==> config.mk <==
export PLATFORM = ihp-sg13g2
export DESIGN_NAME = strobe_sample_source_flat
export DESIGN_NICKNAME = d
export VERILOG_FILES = /design/src/rtl/strobe_sample_if.sv /design/src/rtl/strobe_sample_source.sv /design/src/flat_wrapper.sv
export SDC_FILE = /design/constraint.sdc
export NUM_CORES = 1
export LEC_CHECK = 0
export BUFFER_PORTS_ARGS = -buffer_cell sg13g2_buf_2
export CAP_MARGIN = 30
export CORE_UTILIZATION = 60
export CTS_CLUSTER_DIAMETER = 150
export DETAILED_ROUTE_END_ITERATION = 10
export GPL_TIMING_DRIVEN = 0
export PLACE_DENSITY = 0.88
export SETUP_SLACK_MARGIN = 0.3
export SKIP_CTS_REPAIR_TIMING = 1
export SYNTH_ARGS = -nofsm -noshare
export SYNTH_HDL_FRONTEND = slang
export SYNTH_SLANG_ARGS = --single-unit
==> constraint.sdc <==
create_clock -name clk -period 3.08 [get_ports clk]
set_input_delay 0.77 -clock clk [delete_from_list [all_inputs] [get_ports clk]]
set_output_delay 0.77 -clock clk [all_outputs]
set_load 0.01 [all_outputs]
==> src/rtl/strobe_sample_if.sv <==
// Control/sample bundle between a burst controller and strobe_sample_source.
// master drives the burst controls, slave is the sample source itself.
interface strobe_sample_if #(
    parameter int WIDTH     = 10,
    parameter int DIV_WIDTH = 8
);
    logic                 ena;
    logic                 start;
    logic                 stop;
    logic [1:0]           mode;
    logic [DIV_WIDTH-1:0] period;
    logic [WIDTH-1:0]     count;
    logic [WIDTH-1:0]     data_out;
    logic                 strobe_out;
    logic                 busy;
    logic                 done;

    modport master (
        output ena, start, stop, mode, period, count,
        input  data_out, strobe_out, busy, done
    );

    modport slave (
        input  ena, start, stop, mode, period, count,
        output data_out, strobe_out, busy, done
    );
endinterface

==> src/rtl/strobe_sample_source.sv <==
// Programmable strobed-sample transmitter: ramp / triangle / LFSR / square
// patterns, single-shot or continuous bursts, one strobe per max(period,2) cycles.
module strobe_sample_source #(
    parameter int WIDTH     = 10,
    parameter int DIV_WIDTH = 8
) (
    input  logic            clk,
    input  logic            rst_n,
    strobe_sample_if.slave  bus
);
    typedef enum logic {IDLE, RUN} state_t;

    localparam logic [1:0]       M_TRI   = 2'b01;
    localparam logic [1:0]       M_LFSR  = 2'b10;
    localparam logic [1:0]       M_SQR   = 2'b11;
    localparam logic [WIDTH-1:0] S_MAX   = '1;
    localparam logic [WIDTH-1:0] S_ONE   = WIDTH'(1);
    localparam logic [WIDTH-1:0] LFSR_SEED = WIDTH'(1);

    state_t               state_q, state_d;
    logic [1:0]           mode_q, mode_d;
    logic [DIV_WIDTH-1:0] ivl_m1_q, ivl_m1_d;
    logic [DIV_WIDTH-1:0] icnt_q, icnt_d;
    logic [WIDTH-1:0]     count_q, count_d;
    logic [WIDTH-1:0]     sent_q, sent_d;
    logic [WIDTH-1:0]     pos_q, pos_d;
    logic                 down_q, down_d;
    logic [WIDTH-1:0]     lfsr_q, lfsr_d;
    logic [WIDTH-1:0]     data_q, data_d;
    logic                 strobe_q, strobe_d;
    logic                 done_q, done_d;

    // emit-path sources: either the freshly seeded pattern (start) or the live one
    logic                 emit, seed;
    logic [1:0]           src_mode;
    logic [WIDTH-1:0]     src_pos, src_lfsr, src_sent;
    logic                 src_down;

    function automatic logic [WIDTH-1:0] sample_of(input logic [1:0] md,
                                                   input logic [WIDTH-1:0] pos,
                                                   input logic [WIDTH-1:0] lfsr);
        case (md)
            M_LFSR:  return lfsr;
            M_SQR:   return pos[4] ? S_MAX : '0;
            default: return pos;
        endcase
    endfunction

    // Fibonacci x^10 + x^7 + 1, feedback into bit 0
    function automatic logic [WIDTH-1:0] lfsr_next(input logic [WIDTH-1:0] q);
        return {q[WIDTH-2:0], q[9] ^ q[6]};
    endfunction

    always_comb begin
        state_d  = state_q;
        mode_d   = mode_q;
        ivl_m1_d = ivl_m1_q;
        icnt_d   = icnt_q;
        count_d  = count_q;
        sent_d   = sent_q;
        pos_d    = pos_q;
        down_d   = down_q;
        lfsr_d   = lfsr_q;
        data_d   = data_q;
        strobe_d = 1'b0;
        done_d   = 1'b0;
        emit     = 1'b0;
        seed     = 1'b0;

        if (bus.ena) begin
            case (state_q)
                IDLE: begin
                    if (bus.start && !bus.stop) begin
                        state_d  = RUN;
                        mode_d   = bus.mode;
                        ivl_m1_d = (bus.period < DIV_WIDTH'(2)) ? DIV_WIDTH'(1)
                                                                : bus.period - DIV_WIDTH'(1);
                        count_d  = bus.count;
                        icnt_d   = '0;
                        emit     = 1'b1;
                        seed     = 1'b1;
                    end
                end
                RUN: begin
                    if (bus.stop) begin
                        state_d = IDLE;
                        done_d  = 1'b1;
                    end else if (count_q != '0 && sent_q == count_q) begin
                        state_d = IDLE;
                        done_d  = 1'b1;
                    end else if (icnt_q == ivl_m1_q) begin
                        icnt_d = '0;
                        emit   = 1'b1;
                    end else begin
                        icnt_d = icnt_q + DIV_WIDTH'(1);
                    end
                end
                default: state_d = IDLE;
            endcase
        end

        src_mode = seed ? bus.mode : mode_q;
        src_pos  = seed ? '0 : pos_q;
        src_down = seed ? 1'b0 : down_q;
        src_lfsr = seed ? LFSR_SEED : lfsr_q;
        src_sent = seed ? '0 : sent_q;

        if (emit) begin
            strobe_d = 1'b1;
            data_d   = sample_of(src_mode, src_pos, src_lfsr);
            sent_d   = src_sent + S_ONE;
            lfsr_d   = lfsr_next(src_lfsr);
            down_d   = 1'b0;
            pos_d    = src_pos + S_ONE;
            // triangle bounces at the rails without repeating the peak/trough
            if (src_mode == M_TRI) begin
                if (!src_down) begin
                    down_d = (src_pos == S_MAX);
                    pos_d  = (src_pos == S_MAX) ? src_pos - S_ONE : src_pos + S_ONE;
                end else begin
                    down_d = (src_pos != '0);
                    pos_d  = (src_pos == '0) ? S_ONE : src_pos - S_ONE;
                end
            end
        end
    end

    always_ff @(posedge clk or negedge rst_n) begin
        if (!rst_n) begin
            state_q  <= IDLE;
            mode_q   <= '0;
            ivl_m1_q <= '0;
            icnt_q   <= '0;
            count_q  <= '0;
            sent_q   <= '0;
            pos_q    <= '0;
            down_q   <= 1'b0;
            lfsr_q   <= LFSR_SEED;
            data_q   <= '0;
            strobe_q <= 1'b0;
            done_q   <= 1'b0;
        end else begin
            state_q  <= state_d;
            mode_q   <= mode_d;
            ivl_m1_q <= ivl_m1_d;
            icnt_q   <= icnt_d;
            count_q  <= count_d;
            sent_q   <= sent_d;
            pos_q    <= pos_d;
            down_q   <= down_d;
            lfsr_q   <= lfsr_d;
            data_q   <= data_d;
            strobe_q <= strobe_d;
            done_q   <= done_d;
        end
    end

    assign bus.data_out   = data_q;
    assign bus.strobe_out = strobe_q;
    assign bus.busy       = (state_q == RUN);
    assign bus.done       = done_q;
endmodule

==> src/flat_wrapper.sv <==
// flat-port wrapper written by rule: the top's interface ports become plain ports
module strobe_sample_source_flat 
#(
    parameter int WIDTH     = 10,
    parameter int DIV_WIDTH = 8
)
  (clk, rst_n, bus_ena, bus_start, bus_stop, bus_mode, bus_period, bus_count, bus_data_out, bus_strobe_out, bus_busy, bus_done);
  strobe_sample_if #(.WIDTH(WIDTH), .DIV_WIDTH(DIV_WIDTH)) bus_i ();
  input  logic clk;
  input  logic rst_n;
  input wire logic [$bits(bus_i.ena)-1:0] bus_ena;
  input wire logic [$bits(bus_i.start)-1:0] bus_start;
  input wire logic [$bits(bus_i.stop)-1:0] bus_stop;
  input wire logic [$bits(bus_i.mode)-1:0] bus_mode;
  input wire logic [$bits(bus_i.period)-1:0] bus_period;
  input wire logic [$bits(bus_i.count)-1:0] bus_count;
  output wire logic [$bits(bus_i.data_out)-1:0] bus_data_out;
  output wire logic [$bits(bus_i.strobe_out)-1:0] bus_strobe_out;
  output wire logic [$bits(bus_i.busy)-1:0] bus_busy;
  output wire logic [$bits(bus_i.done)-1:0] bus_done;
  assign bus_i.ena = bus_ena;
  assign bus_i.start = bus_start;
  assign bus_i.stop = bus_stop;
  assign bus_i.mode = bus_mode;
  assign bus_i.period = bus_period;
  assign bus_i.count = bus_count;
  assign bus_data_out = bus_i.data_out;
  assign bus_strobe_out = bus_i.strobe_out;
  assign bus_busy = bus_i.busy;
  assign bus_done = bus_i.done;
  strobe_sample_source #(.WIDTH(WIDTH), .DIV_WIDTH(DIV_WIDTH)) u_core (.clk(clk), .rst_n(rst_n), .bus(bus_i));
endmodule
### Yosys cells after proc, flatten, opt, wreduce, memory -nomap -nowiden

Cells that the tools add are included.
Widths: inputs -> output; s select.

* flip-flop bits (word level): 72
* input port bits: 25
* output and inout port bits: 13
* logic and storage cells: 72

* add/subtract/negate cells: 5
* $lt $le $gt $ge: 1
* equality and inequality tests: 9
* muxes and demuxes: 35
* bitwise logic cells: 2
* reductions and logical operators: 8

Operators by type and width (number)
* $mux 10: 8
* $mux 8: 5
* $add 10x1->10 const B: 2
* $pmux 10 s2: 1
* $reduce_bool 10->1: 2
* $mux 1: 17
* $pmux 8 s2: 1
* $eq 10x10->1: 1
* $eq 10x10->1 const B: 1
* $logic_not 10->1: 1
* $sub 10x1->10 const B: 1
* $add 8x1->8 const B: 1
* $eq 8x8->1: 1
* $lt 8x2->1 const B: 1
* $sub 8x1->8 const B: 1
* $eq 2x2->1 const B: 2
* $ne 2x2->1 const B: 2
* $pmux 1 s2: 2
* $reduce_and 4->1: 1
* $reduce_and 3->1: 1
* $eq 2x1->1 const B: 1
* $logic_and 1x1->1: 2
* $mux 2: 1
* $ne 2x1->1 const B: 1
* 3 further kinds: 3

### Depth between registers and ports, before layout

* depth after elaboration: 10
* mapped depth: 12
* gate-level depth less buffers: 8

### Worst setup path before layout

No wires, ideal clock.

* kind: input to register
* from: input port bus_start
* to: register u_core.down_q
* library setup time: 0.122 ns
* data arrival time: 1.727 ns
* path slack: 1.231 ns
* cell stages on the path: 11
* path buffers: 4
* cells stage by stage: nor2b_1 -> and2_1 -> buf_1 -> nor4_1 -> a22oi_1 -> buf_4 -> nand2_2 -> buf_8 -> inv_4 -> buf_8 -> mux2_1

RTL lines
* start, declared: line flat_wrapper.sv:12 `input wire logic [$bits(bus_i.start)-1:0] bus_start;`
* $logic_and 1x1->1: line strobe_sample_source.sv:73 `if (bus.start && !bus.stop) begin`
* $mux 1: line strobe_sample_source.sv:73
* $pmux 1 s2: line strobe_sample_source.sv:71 `case (state_q)`
* $mux 1: line strobe_sample_source.sv:70 `if (bus.ena) begin`
* net u_core.emit: line strobe_sample_source.sv:34 `logic emit, seed;`
* end signal, assigned: line strobe_sample_source.sv:150 `down_q <= down_d;`
* end, declared: line strobe_sample_source.sv:27 `logic down_q, down_d;`

The timed path passes the listed nets, and every way through them passes these cells.
A chain may end at the register's enable or synchronous reset.

### Worst setup path in the final report

* from: input port bus_ena
* to: register u_core.down_q

RTL lines
* start, declared: line flat_wrapper.sv:11 `input wire logic [$bits(bus_i.ena)-1:0] bus_ena;`
* $mux 1: line strobe_sample_source.sv:70
* net u_core.emit: line strobe_sample_source.sv:34

The timed path passes the listed nets, and every way through them passes these cells.

==> flow_summary_export.csv <==
group,metric,value,unit
run_status,outcome,"finished with violations",
run_status,violations,"fanout limit",
timing,setup_viol,0,
synthesis,synth.most_common_cell,"dfrbpq_1",
cts,cts_root_buffer,"buf_4",
synthesis,synthFlopType,"dfrbpq_1",
power_and_ir_drop,max-vdd-ir-drop,5.226,mV
timing,tns,0,ns
synthesis,synth_area_leaders,"dfrbpq_1 47%, o21ai_1 7.7%, nand2_1 4.3%, mux2_1 3.7%, a21o_1 3.2%",
setup_path,worstReg2RegEnd,"u_core.down_q$_DFFE_PN0P_",
placed_design,placed_cells,526,
drt,wl,13.96,mm
cts,clk_pin_slew,0.03,ns
synthesis,syn_nets,481,
timing,rsz0062_at_grt,"no",
cts,cts_tree,"built",
setup_path,setup.worst_path.start_class,"primary input",
final_layout,final_cells,551,
min_path,whs_path_depth,2,
synthesis,ys_seq_area_share,47.43,%
setup_path,cp-startpoint,"bus_ena",
timing,fin_crit_sh,68.07,%
job,cap_violations,0,
min_path,hold_path.class,"reg -> reg",
drt,drc_errors,0,
synthesis,yosys.cell_types.count,32,
setup_path,cp.required,3.29,ns
min_path,hp-start,"u_core.ivl_m1_q[3]$_DFFE_PN0P_",
global_routing,grt_max_degree,17,
setup_path,worstReg2RegStart,"u_core.count_q[9]$_DFFE_PN0P_",
timing,slew_headroom,88.73,%
timing,drv_fanout,1,
floorplan,core,0.01215,mm²
setup_path,critPathMaxFanout,8,
drt,drt_iter0_drc,288,
setup_path,critPathKind,"in -> reg",
global_routing,grt_usage,9.288,%
min_path,min_to,"u_core.ivl_m1_q[3]$_DFFE_PN0P_",
drt,viasPerCell,6.574,
power_and_ir_drop,leakage,288.1,nW
floorplan,core.rowCount,29,
synthesis,syn-instance-count,456,
cts,h-tree-depth,4,
synthesis,yosys_warnings,1,
power_and_ir_drop,powerDensity,353.2,mW/mm²
drt,route.vias.total,3622,
floorplan,die_x,146.3,µm
timing,period_minus_slack,2.096,ns
setup_path,r2r_slack,1.26,ns
global_routing,grt_remaining_overflow,0,
final_layout,nNetsFinal,570,
synthesis,synth_top_area_share,47.43,%
setup_path,arrival,2.31,ns
timing,hold_viol,0,
drt,antenna_left,0,
cts,clock-sinks,72,
placed_design,gp_congestion,0.4976,
synthesis,syn_area,0.007437,mm²
floorplan,n_tap_cell,0,
floorplan,start_util,61.19,%
timing,max_freq,477.0,MHz
cts,worstSkewPairLatency,0.33,ns
placed_design,dp_hpwl,10.67,mm
drt,wl_per_cell,25.33,µm
setup_path,r2r_cells,11,
drt,dr.pass1.iters,4,
timing,tightest_slew,0.2825,ns
timing,drv_slew,0,
final_layout,antenna_cells,0,
synthesis,ys_ff_latch,72,
placed_design,port_buffers,37,
cts,cts_buffers,17,
timing,fin_skew,0.005277,ns
floorplan,die_h,146.3,µm
global_routing,grt_pass1_vias,3624,
final_layout,drive_gt1_share,15.06,%
cts,clock_path_buffers,2,
final_layout,fillerInstances,567,
global_routing,grt_antenna_before_repair,0,
setup_path,end_kind,"flip-flop",
synthesis,ys_top_cells_by_count,"72 x dfrbpq_1, 63 x o21ai_1, 44 x nand2_1",
synthesis,synth_top_area_cell,"dfrbpq_1",
synthesis,syn_area_per_cell,16.31,µm²
floorplan,io_pins,38,
floorplan,die_area,0.02141,mm²
final_layout,syn2layout_area_growth,13.59,%
global_routing,grt_pass1_wl,22.76,mm
-- flip-flops by register name, summed over array words and instances, names as in the netlist --
register,count
u_core.bus.busy,1
u_core.bus.data_out,10
u_core.bus.done,1
u_core.bus.strobe_out,1
u_core.count_q,10
u_core.down_q,1
u_core.icnt_q,8
u_core.ivl_m1_q,8
u_core.lfsr_q,10
u_core.mode_q,2
u_core.pos_q,10
u_core.sent_q,10
-- worst max-delay path by stage --
| stage | cells after the start | slack, ns | end |
|---|---|---|---|
| 6_report | 13 | 0.98 | u_core.down_q$_DFFE_PN0P_ |
| 3_5_place_dp | 13 | 0.67 | u_core.down_q$_DFFE_PN0P_ |
| 5_1_grt | 14 | 0.89 | u_core.bus.data_out[4]$_DFFE_PN0P_ |
| 2_1_floorplan | 11 | 1.23 | u_core.down_q$_DFFE_PN0P_ |
| 3_3_place_gp | 12 | 0.93 | u_core.bus.data_out[2]$_DFFE_PN0P_ |
| 4_1_cts | 13 | 1.01 | u_core.down_q$_DFFE_PN0P_ |
-- final cells by class --
cell class	count	area, µm²	share of cell area (%)
buffer	37	442.7	5.241
clock buffer	17	391.9	4.639
inverter	13	76.20	0.9021
clock inverter	8	43.55	0.5155
sequential	72	3527	41.75
timing repair buffer	70	575.2	6.808
multi-input combinational	334	3391	40.14
-- power breakdown --
part | switching, mW | internal [mW]
sequential | 0.104 | 1.58
combinational | 0.336 | 0.313
clock | 0.249 | 0.399
total | 0.690 | 2.29
-- kinds of logic after synthesis --
family / count (synthesis) / synth area share (%)
buf+inv: 50 / 6.978
xor+xnor: 29 / 5.660
flops: 72 / 47.43
compound gates: 112 / 14.78
mux: 15 / 3.660
simple gates: 178 / 21.49
-- per-layer routing --
layer / vias to the layer above / routed length [µm] / global-route usage, %
Metal4: 2 / 1155 / 1.036
Metal3: 179 / 5662 / 13.39
Metal5: - / 19 / 0
Metal1: 1817 / - / -
Metal2: 1624 / 7122 / 24.21
-- cells in the final DEF, fill, tap and decap left out, types with 2 or more instances in the layout --
cell type	instances
dfrbpq_1	72
o21ai_1	63
buf_2	51
buf_1	46
nand2_1	44
nand3_1	23
a21oi_1	22
buf_8	21
inv_1	20
nand2b_1	20
a21o_1	19
nor3_1	18
nor2_1	18
mux2_1	15
xnor2_1	15
xor2_1	14
nor2b_1	10
nand4_1	10
and2_1	9
a22oi_1	8
nor4_1	5
buf_4	5
or3_1	4
or2_1	4
nand3b_1	4
and4_1	3
or4_1	2
nand2_2	2
-- stage by stage --
stage	worst slack (ns)	utilization [%]	total power, mW	area [µm²]	hold WS, ns
3_3_place_gp	0.9328	63.95	2.287	7773	0.2829
3_5_place_dp	0.6736	65.92	2.341	8012	0.2899
4_1_cts	1.006	69.50	2.995	8448	0.2996
2_1_floorplan	1.231	-	2.128	7437	0.2699
5_1_grt	0.8907	69.50	3.127	8448	0.3180
6_report	0.9835	69.50	2.984	8448	0.2977
-- critical path, stage by stage --
cell     delay [ns]
buf_2          0.08
nor2b_1        0.12
and2_1         0.10
buf_1          0.18
nor4_1         0.12
a22oi_1        0.11
buf_4          0.16
nand2_2        0.06
buf_8          0.10
inv_4          0.05
buf_8          0.07
buf_1          0.18
mux2_1         0.21
Note: power is estimated with default switching activity, not from simulation.
